--- src/rtl/tri_project_sequencer.sv ---
// Perspective-projection sequencer: time-multiplexes one shared multiplier over a triangle's x/y.
// Optional macro TRI_PROJECT_SAT_EN saturates projected coordinates instead of truncating them.
module tri_project_sequencer #(
  parameter int COORD_W     = 11,
  parameter int PROD_W      = 24,
  parameter int MUL_LATENCY = 3,
  parameter int FRAC        = 4
) (
  input  logic                             clk,
  input  logic                             rst,
  input  logic [COORD_W-1:0]               near_clip,
  input  logic                             in_valid,
  output logic                             in_ready,
  input  logic [2:0][2:0][COORD_W-1:0]     in_tri,
  output logic                             mul_a_valid,
  output logic signed [COORD_W:0]          mul_a,
  output logic signed [COORD_W:0]          mul_b,
  input  logic                             mul_res_valid,
  input  logic signed [PROD_W-1:0]         mul_res,
  output logic                             out_valid,
  input  logic                             out_ready,
  output logic [2:0][2:0][COORD_W-1:0]     out_tri,
  output logic                             busy
);

  localparam int FL_W = (MUL_LATENCY > 1) ? $clog2(MUL_LATENCY) : 1;

  typedef enum logic [2:0] {
    FLUSH  = 3'd0,
    IDLE   = 3'd1,
    ISSUE  = 3'd2,
    DRAIN  = 3'd3,
    OUTPUT = 3'd4
  } state_t;

  state_t                          state_q, state_d;
  logic [FL_W-1:0]                 flush_q, flush_d;
  logic [2:0]                      issue_q, issue_d;
  logic [2:0]                      res_cnt_q, res_cnt_d;
  logic [2:0][2:0][COORD_W-1:0]    tri_q;
  logic [COORD_W-1:0]              near_q;
  logic [5:0][COORD_W-1:0]         res_q;

  logic                            hs, cap;
  logic signed [PROD_W:0]          neg_s, shf_s;
  logic [COORD_W-1:0]              res_val;
  logic [7:0][COORD_W-1:0]         ops;

  // Product negation and fixed-point rescale, one extra bit so -(-2^(PROD_W-1)) is representable.
  always_comb begin
    neg_s = -{mul_res[PROD_W-1], mul_res};
    shf_s = neg_s >>> FRAC;
`ifdef TRI_PROJECT_SAT_EN
    if (shf_s > $signed({{(PROD_W+2-COORD_W){1'b0}}, {(COORD_W-1){1'b1}}}))
      res_val = {1'b0, {(COORD_W-1){1'b1}}};
    else if (shf_s < $signed({{(PROD_W+2-COORD_W){1'b1}}, {(COORD_W-1){1'b0}}}))
      res_val = {1'b1, {(COORD_W-1){1'b0}}};
    else
      res_val = COORD_W'(shf_s);
`else
    res_val = COORD_W'(shf_s);
`endif
  end

  // Operand order v0x, v0y, v1x, v1y, v2x, v2y; entries 6/7 never issue.
  always_comb begin
    ops = '0;
    for (int v = 0; v < 3; v++) begin
      ops[2*v]   = tri_q[v][0];
      ops[2*v+1] = tri_q[v][1];
    end
  end

  assign mul_a = {1'b0, ops[issue_q]};
  assign mul_b = {1'b0, near_q};

  always_comb begin
    state_d     = state_q;
    flush_d     = flush_q;
    issue_d     = issue_q;
    res_cnt_d   = res_cnt_q;
    in_ready    = 1'b0;
    mul_a_valid = 1'b0;
    out_valid   = 1'b0;
    busy        = 1'b1;
    hs          = 1'b0;
    cap         = mul_res_valid && (state_q == ISSUE || state_q == DRAIN) && (res_cnt_q != 3'd6);
    if (cap) res_cnt_d = res_cnt_q + 3'd1;
    case (state_q)
      FLUSH: begin
        flush_d = flush_q + 1'b1;
        if (flush_q == FL_W'(MUL_LATENCY-1)) begin
          state_d = IDLE;
          flush_d = '0;
        end
      end
      IDLE: begin
        busy     = 1'b0;
        in_ready = 1'b1;
        if (in_valid) begin
          hs        = 1'b1;
          issue_d   = '0;
          res_cnt_d = '0;
          state_d   = ISSUE;
        end
      end
      ISSUE: begin
        mul_a_valid = 1'b1;
        issue_d     = issue_q + 3'd1;
        if (issue_q == 3'd5) state_d = DRAIN;
      end
      // Counting the capture of this cycle lets the last result and OUTPUT share one edge.
      DRAIN: if (res_cnt_d == 3'd6) state_d = OUTPUT;
      OUTPUT: begin
        out_valid = 1'b1;
        if (out_ready) state_d = IDLE;
      end
      default: state_d = FLUSH;
    endcase
  end

  always_ff @(posedge clk or negedge rst) begin
    if (!rst) begin
      state_q   <= FLUSH;
      flush_q   <= '0;
      issue_q   <= '0;
      res_cnt_q <= '0;
      tri_q     <= '0;
      near_q    <= '0;
      res_q     <= '0;
    end else begin
      state_q   <= state_d;
      flush_q   <= flush_d;
      issue_q   <= issue_d;
      res_cnt_q <= res_cnt_d;
      if (hs) begin
        tri_q  <= in_tri;
        near_q <= near_clip;
      end
      if (cap) res_q[res_cnt_q] <= res_val;
    end
  end

  for (genvar v = 0; v < 3; v++) begin : g_out
    assign out_tri[v][0] = res_q[2*v];
    assign out_tri[v][1] = res_q[2*v+1];
    assign out_tri[v][2] = tri_q[v][2];
  end

endmodule

--- config.mk ---
export PLATFORM = ihp-sg13g2
export DESIGN_NAME = tri_project_sequencer
export DESIGN_NICKNAME = d
export VERILOG_FILES = /design/src/rtl/tri_project_sequencer.sv
export SDC_FILE = /design/constraint.sdc
export NUM_CORES = 1
export LEC_CHECK = 0
export BUFFER_PORTS_ARGS = -buffer_cell sg13g2_buf_2
export CAP_MARGIN = 20
export CORE_MARGIN = 20
export CORE_UTILIZATION = 57
export DETAILED_ROUTE_END_ITERATION = 8
export GPL_ROUTABILITY_DRIVEN = 0
export GPL_TIMING_DRIVEN = 0
export PLACE_DENSITY_LB_ADDON = 0.08
export RECOVER_POWER = 100
export SLEW_MARGIN = 5
export SYNTH_ARGS = -nofsm -noshare
export SYNTH_HDL_FRONTEND = slang
export SYNTH_SLANG_ARGS = --single-unit
--- constraint.sdc ---
create_clock -name clk -period 2.8 [get_ports clk]
set_clock_uncertainty 0.2 [all_clocks]
set_input_delay 0.7 -clock clk [delete_from_list [all_inputs] [get_ports clk]]
set_output_delay 0.7 -clock clk [all_outputs]
set_load 0.05 [all_outputs]
; Yosys cells after proc, flatten, opt, wreduce, memory -nomap -nowiden
; Index checks and enable logic that the tools add are counted.
[op_classes]
n_addsub = 4
order_cmp = 3
n_eq_ne = 13
n_mux = 23
n_reduce_logical = 8
[ops]
columns = op, n
row1 = $bwmux W66, 1
row2 = $bmux W11 S3, 1
row3 = $demux W11 S3, 1
row4 = $mux W3, 9
row5 = $mux W11, 2
row6 = $neg A15 Y15, 1
row7 = $pmux W3 S5, 1
row8 = $eq A3 B3 Y1 const B, 3
row9 = $lt A3 B4 Y1 const B, 2
row10 = $add A3 B1 Y3 const B, 2
row11 = $eq A3 B2 Y1 const B, 2
row12 = $mux W1, 6
row13 = $ne A2 B2 Y1 const B, 3
row14 = $pmux W3 S2, 1
row15 = $reduce_and A5 Y1, 1
row16 = $ne A2 B1 Y1 const B, 2
row17 = $eq A3 B1 Y1 const B, 1
row18 = $ge A3 B1 Y1 const B, 1
row19 = $logic_and A1 B1 Y1, 3
row20 = $logic_not A3 Y1, 1
row21 = $ne A3 B3 Y1 const B, 1
row22 = $add A2 B1 Y2 const B, 1
row23 = $eq A2 B2 Y1 const B, 1
row24 = $mux W2, 1
row25 = 3 further kinds, 3
[word_totals]
register_bits = 187
in_bits = 139
out_inout_bits = 127
elab_cells = 71

; Logic depth before layout (Yosys ltp)
; Gate-level depths: netlist (run 1).
[logic_depth]
depth_word = 8
ltp_mapped = 8
ltp_nobuf = 4

; Least setup slack after synthesis (run 1)
; No wires, ideal clock.
[synth_timing]
path_kind = register -> output
start = register issue_q[0]
end = output port mul_a[9]
arrival_time_ns = 1.128
required_ns = 1.900
slack_ns = 0.772
stages_incl_launch_ff = 6
path_buffers = 3
path_cell_list = dfrbpq_1 buf_1 buf_2 buf_1 a21oi_1 o21ai_1
[synth_via]
elab_chain_cells = 2
[synth_rtl]
columns = item, line_no
row1 = from (decl), 38  ; logic [2:0] issue_q, issue_d;
row2 = from (signal assigned), 134  ; issue_q <= issue_d;
row3 = $bmux W11 S3, 74  ; assign mul_a = {1'b0, ops[issue_q]};
row4 = $mux W11 (not written as such), 74
row5 = to (decl), 16  ; output logic signed [COORD_W:0] mul_a,
; Every way passes these cells. The select of a mux whose other input is x is not followed.

; Worst setup path in the final report (run 1)
[layout_timing]
start = register issue_q[0]
end = output port mul_a[2]
; The elaborated chain is that of the path after synthesis.

==> insert_results.sql, run 1 <==
INSERT INTO impl_metrics (metric_group, metric, value, unit) VALUES
('status', 'status', 'complete, but fails checks', ''),
('status', 'violations', 'max-fanout violations', ''),
('clocking', 'clock_sink_count', '187', ''),
('synth', 'synth.yosys.seq_area_share', '0.594', ''),
('routing', 'post_drt_wl_per_cell', '34.6', 'um'),
('critical_path', 'crit-reg2reg-capture', 'out_tri[51]', ''),
('clocking', 'cts_hold_buf', '0', ''),
('finish', 'final_core_util', '0.751', ''),
('synth', 'netlist.top_cell.by_area', 'dfrbpq_1', ''),
('finish', 'syn_to_final_growth', '26.8', '%'),
('clocking', 'h-tree-depth', '5', ''),
('synth', 'syn_area', '15400', 'um^2'),
('routing', 'final_antenna_net_count', '0', ''),
('grt', 'grt_antenna_before_repair', '0', ''),
('grt', 'number_of_global_route_vias_before_repair', '7176', ''),
('sta', 'fanout_violations', '1', ''),
('critical_path', 'reg2reg_depth', '11', ''),
('synth', 'syn_inst', '671', ''),
('finish', 'final_area', '19600', 'um^2'),
('critical_path', 'critPathCapture', 'mul_a[2]', ''),
('placed_design', 'dp_hpwl', '28900', 'um'),
('routing', 'finalWirelength', '36600', 'um'),
('die', 'num_io_pins', '266', ''),
('finish', 'post_layout_nonfiller_instances', '1056', ''),
('synth', 'post_synth.cell_area_avg', '23.0', 'um^2'),
('clocking', 'cts_setup_buffers', '0', ''),
('finish', 'layout_cell_share_with_drive_strength_beyond_1', '0.188', ''),
('sta', 'setup_viol', '0', ''),
('clocking', 'tritoncts', 'built', ''),
('clocking', 'cts.path.max_buffers', '3', ''),
('critical_path', 'setup.worst_path.start', 'issue_q[0]', ''),
('die', 'die-height', '205', 'um'),
('synth', 'synth_unique_cells', '31', ''),
('die', 'placementRows', '42', ''),
('placed_design', 'io_buffers', '251', ''),
('critical_path', 'worst_setup_path_start_kind', 'flip-flop', ''),
('critical_path', 'worst_ep_required_time', '1900', 'ps'),
('die', 'chipWidth', '205', 'um'),
('routing', 'metal3WireLength', '17500', 'um'),
('power', 'fin_total_pwr', '12.7', 'mW'),
('die', 'core_area', '26100', 'um^2'),
('finish', 'ff_latch_area', '9160', 'um^2'),
('sta', 'report.final.slew_viol_count', '0', ''),
('critical_path', 'crit-reg2reg-launch', 'state_q[1]', ''),
('sta', 'timing.slew.headroom', '0.860', ''),
('power', 'power_density_normalized_to_cell_area', '649', 'nW/um^2'),
('routing', 'drt_first_pass_iters', '4', ''),
('die', 'die_area', '41800', 'um^2'),
('routing', 'detail_route.iter0.violations', '329', ''),
('placed_design', 'dp_cells', '1002', ''),
('min_path', 'min-delay-path-class', 'reg -> reg', ''),
('sta', 'max_clock_freq', '377', 'MHz'),
('die', 'initial_core_utilization', '0.592', ''),
('job', 'drv_cap', '0', ''),
('clocking', 'worst_skew_pair.late_latency', '370', 'ps'),
('synth', 'flops_latches_synth', '187', ''),
('routing', 'vias', '6675', ''),
('critical_path', 'setup_slack_reg_to_reg', '500', 'ps'),
('grt', 'grt_start_max_net_pins', '17', ''),
('finish', 'antenna-diode-count', '0', ''),
('routing', 'metal2_wl', '18300', 'um'),
('clocking', 'worst_setup_hold_path_clk_slew', '30', 'ps'),
('finish', 'fill_cells', '1076', ''),
('power', 'leakage', '561', 'nW'),
('clocking', 'clockRootBuffer', 'buf_8', ''),
('synth', 'yosysWarningCount', '1', ''),
('grt', 'grt_pass1_wl', '54200', 'um'),
('grt', 'grt.overflow.total', '0', ''),
('critical_path', 'worstSetupEndpointType', 'output port', ''),
('routing', 'wl_metal4', '732', 'um'),
('finish', 'nets', '1192', '');
[routing by layer]
| layer | vias to the layer above | GRT usage | part of all wire |
|---|---|---|---|
| Metal5 | - | 0 | 0.00066 |
| Metal4 | 2 | 0.000423 | 0.020 |
| Metal3 | 140 | 0.192 | 0.48 |
| Metal2 | 3203 | 0.274 | 0.50 |
| Metal1 | 3330 | - | - |
[report_power, final]
group,total [mW],internal [mW],switching (mW)
Combinational,4.32,1.56,2.76
Sequential,5.84,5.40,0.444
Clock,2.53,1.70,0.828
[cell type report]
type / count / share of cell area
Tie cell: 2 / 0.000742
Inverter: 8 / 0.00223
Sequential cell: 187 / 0.468
Buffer: 62 / 0.0253
Timing Repair Buffer: 330 / 0.135
Clock inverter: 5 / 0.00139
Clock buffer: 49 / 0.0769
Multi-Input combinational cell: 413 / 0.290
[what timing repair did]
item                       CTS  global route
resized for setup            1             1
pin swaps                    0             0
setup endpoints to repair    4             1
[layout by cell type, fill, tap and decap left out]
cell type and instances:
nor4_1 19, nand3_1 25, buf_2 145, or2_1 5, dlygate4sd2_1 2, nor2_1 8
inv_1 13, nand2_2 1, buf_1 244, xor2_1 2, nand2_1 31, and3_1 4
nand2b_1 17, and2_1 3, nand4_1 7, nor3_1 10, mux4_1 11, nor4_2 2
o21ai_1 45, or4_1 14, dfrbpq_1 187, nand3b_1 5, a22oi_1 1, tielo 2
mux2_1 157, buf_16 16, a21o_1 3, buf_8 34, nor2b_1 14, xnor2_1 5
or3_1 6, a21oi_1 18
[cells in the mapped netlist]
library cell,number
a21o_1,3
a21oi_1,18
a22oi_1,1
and2_1,3
and3_1,4
buf_1,29
buf_2,29
buf_4,3
buf_8,1
dfrbpq_1,187
inv_1,8
mux2_1,157
mux4_1,11
nand2_1,31
nand2_2,1
nand2b_1,17
nand3_1,25
nand3b_1,5
nand4_1,7
nor2_1,8
nor2b_1,14
nor3_1,10
nor4_1,19
nor4_2,2
o21ai_1,45
or2_1,5
or3_1,6
or4_1,14
tielo,1
xnor2_1,5
xor2_1,2
[sequential cells by signal, summed over array words and instances, names as in the netlist]
| name | count |
|---|---|
| near_q | 11 |
| res_cnt_q | 3 |
| flush_q | 2 |
| state_q | 3 |
| issue_q | 3 |
| ops | 66 |
| out_tri | 99 |
[stage by stage]
stage          setup TNS, ps  setup WS (ps)
5_1_grt                    0           10.4
6_report                   0            148
3_5_place_dp               0            380
4_1_cts                    0            131
3_3_place_gp          -80130           -484
2_1_floorplan              0            772
[critical path: stages (launching register included)]
cell      delay, ps
dfrbpq_1        170
buf_1            80
buf_2           120
buf_2           220
buf_1           150
buf_1           190
nor2b_1          70
a21oi_1         100
o21ai_1         100
buf_2           160
[how the worst min path moves through the flow]
| stage | endpoint | depth (start not counted) | from |
|---|---|---|---|
| 2_1_floorplan | ops[44] | 1 | ops[44] |
| 3_3_place_gp | out_tri[19] | 2 | out_tri[19] |
| 3_5_place_dp | out_tri[52] | 2 | out_tri[52] |
| 4_1_cts | out_tri[41] | 2 | out_tri[41] |
| 5_1_grt | out_tri[52] | 2 | out_tri[52] |
| 6_report | out_tri[52] | 2 | out_tri[52] |
[cells by family (layout without fill, tap and decap cells)]
| kind of cell | Yosys count | in the layout | share of synthesized area |
|---|---|---|---|
| flops | 187 | 187 | 0.594 |
| simple gates | 171 | 171 | 0.109 |
| mux | 168 | 168 | 0.212 |
| buf+inv | 70 | 454 | 0.0379 |
| compound gates | 67 | 67 | 0.0402 |
| xor+xnor | 7 | 7 | 0.00659 |
| other cells | 1 | 2 | 0.000470 |
(Power assumes the default switching activity.)
==> inputs of run 2 (changes only) <==
--- a/config.mk
+++ b/config.mk
@@ -7,7 +7,7 @@
 export LEC_CHECK = 0
 export BUFFER_PORTS_ARGS = -buffer_cell sg13g2_buf_2
 export CAP_MARGIN = 20
-export CORE_MARGIN = 20
+export CORE_MARGIN = 17
 export CORE_UTILIZATION = 57
 export DETAILED_ROUTE_END_ITERATION = 8
 export GPL_ROUTABILITY_DRIVEN = 0
==> run 2 against run 1 <==
  * The flow still finishes with violations (max-fanout violations)
  * Worst setup slack improved by 21 ps
  * Combinational power is 1% lower
  * Worst hold slack improved by 2.5 ps
  * Maximum frequency rose by 0.78%
  * Sequential power hardly changed
  * First-iteration DRC count up 3.6%
  * Critical path depth decreased by 2
  * Total power fell by 0.45%
  * Register-to-register slack improved by 20 ps
  * Routed wire length decreased by 5.0%
  * Clock power hardly changed
  * Non-clock buffer count grew 1
  * Critical path type unchanged
  * Critical endpoint is now mul_a[7]
  * Highest routed layer is now Metal4
==> insert_results.sql, run 2 (synthesis gave the netlist of run 1 again) <==
INSERT INTO impl_metrics (metric_group, metric, value, unit) VALUES
('status', 'status', 'complete, but fails checks', ''),
('status', 'violations', 'max-fanout violations', ''),
('critical_path', 'critical_path_arrival', '1730', 'ps'),
('die', 'core_area', '26700', 'um^2'),
('finish', 'layout.cells.most_common', 'buf_1', ''),
('die', 'num_io_pins', '266', ''),
('die', 'die_area', '39400', 'um^2'),
('sta', 'setup_viol', '0', ''),
('routing', 'finalWirelength', '34800', 'um'),
('routing', 'count_of_unresolved_drc_violations_after_routing', '0', ''),
('critical_path', 'worst_setup_path_start_kind', 'flip-flop', ''),
('clocking', 'worst_skew_pair.late_latency', '370', 'ps'),
('grt', 'grt_antenna_before_repair', '0', ''),
('finish', 'nets', '1193', ''),
('sta', 'timing.slew.headroom', '0.870', ''),
('power', 'worst_ir_drop_vdd', '11.7', 'mV'),
('routing', 'viasPerCell', '6.20', ''),
('critical_path', 'critPathTopFamily', 'buffers and inverters', ''),
('finish', 'syn_to_final_growth', '26.9', '%'),
('critical_path', 'max_stage_delay', '280', 'ps'),
('die', 'die-height', '199', 'um'),
('sta', 'period_minus_slack', '2630', 'ps'),
('critical_path', 'worst_ep_required_time', '1900', 'ps'),
('finish', 'layout_cell_share_with_drive_strength_beyond_1', '0.185', ''),
('clocking', 'cts_setup_buffers', '0', ''),
('die', 'placementRows', '43', ''),
('clocking', 'clock_sink_count', '187', ''),
('job', 'drv_cap', '0', ''),
('sta', 'final_critical_path_setup_slack', '169', 'ps'),
('grt', 'grt.overflow.total', '0', ''),
('routing', 'final_antenna_net_count', '0', ''),
('placed_design', 'dp_hpwl', '27300', 'um'),
('die', 'chipWidth', '199', 'um'),
('sta', 'hold_viol', '0', ''),
('power', 'leakage', '589', 'nW'),
('clocking', 'worst_setup_hold_path_clk_slew', '30', 'ps'),
('critical_path', 'crit_path_frequent_cell', 'buf_1', ''),
('die', 'initial_core_utilization', '0.578', ''),
('critical_path', 'buffers_inverters_on_critical_path', '4', ''),
('clocking', 'cts_inserted_buffers', '49', ''),
('placed_design', 'place_area', '18300', 'um^2'),
('die', 'n_tap_cell', '0', ''),
('critical_path', 'worstSetupEndpointType', 'output port', ''),
('grt', 'grt_start_max_net_pins', '17', ''),
('sta', 'max_clock_freq', '380', 'MHz'),
('routing', 'drt_first_pass_iters', '4', ''),
('critical_path', 'critical_path.max_fanout', '8', ''),
('sta', 'finalCritPeriodShare', '0.940', ''),
('min_path', 'min-delay-path-class', 'reg -> reg', ''),
('clocking', 'h-tree-depth', '5', ''),
('routing', 'detail_route.iter0.violations', '341', ''),
('placed_design', 'place_worst_setup_slack', '353', 'ps'),
('critical_path', 'cp_cell_sequence', 'buf_1, buf_1, buf_1, mux4_1, nand2b_1, o21ai_1, buf_1', ''),
('sta', 'fanout_violations', '1', ''),
('sta', 'report.final.slew_viol_count', '0', ''),
('finish', 'layout.cells.most_common_list', 'buf_1 (247), dfrbpq_1 (187), mux2_1 (157)', ''),
('power', 'power_density_normalized_to_cell_area', '646', 'nW/um^2'),
('grt', 'globalRouteTotalUtil', '0.115', ''),
('grt', 'number_of_global_route_vias_before_repair', '7142', ''),
('sta', 'holdWs', '86.0', 'ps'),
('clocking', 'clockRootBuffer', 'buf_8', ''),
('critical_path', 'worst_path_max_delay_cell', 'buf_1', ''),
('finish', 'antenna-diode-count', '0', ''),
('routing', 'post_drt_wl_per_cell', '32.9', 'um'),
('grt', 'grt_pass1_wl', '52000', 'um'),
('sta', 'rsz0062_at_grt', 'false', ''),
('finish', 'final_area', '19600', 'um^2'),
('critical_path', 'critical_path_class', 'reg -> out', ''),
('finish', 'flip_flop_count_of_the_largest_register_all_copies_and_words_added', '99', ''),
('routing', 'vias', '6551', ''),
('clocking', 'cts.path.max_buffers', '3', ''),
('placed_design', 'io_buffers', '251', ''),
('clocking', 'cts_hold_buf', '0', ''),
('sta', 'worst_slew_pin_slew', '327', 'ps'),
('clocking', 'tritoncts', 'built', '');
run 2: changes by cell type in the layout (fill, tap and decap cells not counted):
cell,previous run,this run
buf_1,244,247
buf_2,145,142
buf_4,0,1
run 2: report_power, final:
part	switching [mW]	internal [mW]	total [mW]
Clock	0.831	1.70	2.53
Combinational	2.71	1.56	4.27
Sequential	0.437	5.40	5.83
run 2: metrics by stage:
stage | total power [mW] | TNS (ps) | std cells | utilization
after floorplan | 8.91 | 0 | 672 | -
after global placement | 10.2 | -81490 | 923 | 0.664
after detailed placement | 10.3 | 0 | 1002 | 0.685
after CTS | 12.9 | 0 | 1056 | 0.743
after global routing | 13.1 | 0 | 1057 | 0.734
final | 12.6 | 0 | 1057 | 0.734
run 2: layer usage:
layer | track usage | wire (um) | vias to the layer above
Metal4 | 0.00135 | 929 | 0
Metal2 | 0.275 | 17200 | 3062
Metal5 | 0 | 0 | -
Metal1 | - | - | 3327
Metal3 | 0.194 | 16600 | 162
run 2: final timing paths:
path                              from     endpoint  slack (ps)  cells past startpoint
max                         issue_q[1]     mul_a[7]         170                      7
min                        out_tri[19]  out_tri[19]          90                      2
max reg2reg                 state_q[1]   out_tri[7]         520                     11
min reg2reg                out_tri[19]  out_tri[19]          90                      2
max in group asynchronous          rst  out_tri[32]         960                      6
min in group asynchronous          rst  out_tri[87]         640                      3
run 2: worst reg2reg max path, stage by stage, from the launching register on:
cell and delay (ps):
dfrbpq_1 160, dlygate4sd2_1 180, buf_1 150, nand3b_1 120, buf_1 130, dlygate4sd2_1 260
buf_1 140, nor3_1 140, buf_1 130, buf_1 280, nand4_1 170, nand3_1 80
run 2: cell type report:
type                    instances  area [um^2]
multi-input cells             413         5680
flip-flops and latches        187         9160
plain buffers                  62          495
fillers                      1180         7110
clock inverters                 5         27.2
tie cells                       2         14.5
clock buffers                  49         1500
inverters                       8         43.5
repair buffers                331         2650
run 2: what timing repair did:
action	CTS	global route
hold endpoints to repair	0	0
pin swaps	0	0
resized for setup	1	2
endpoints found under the setup margin	8	4
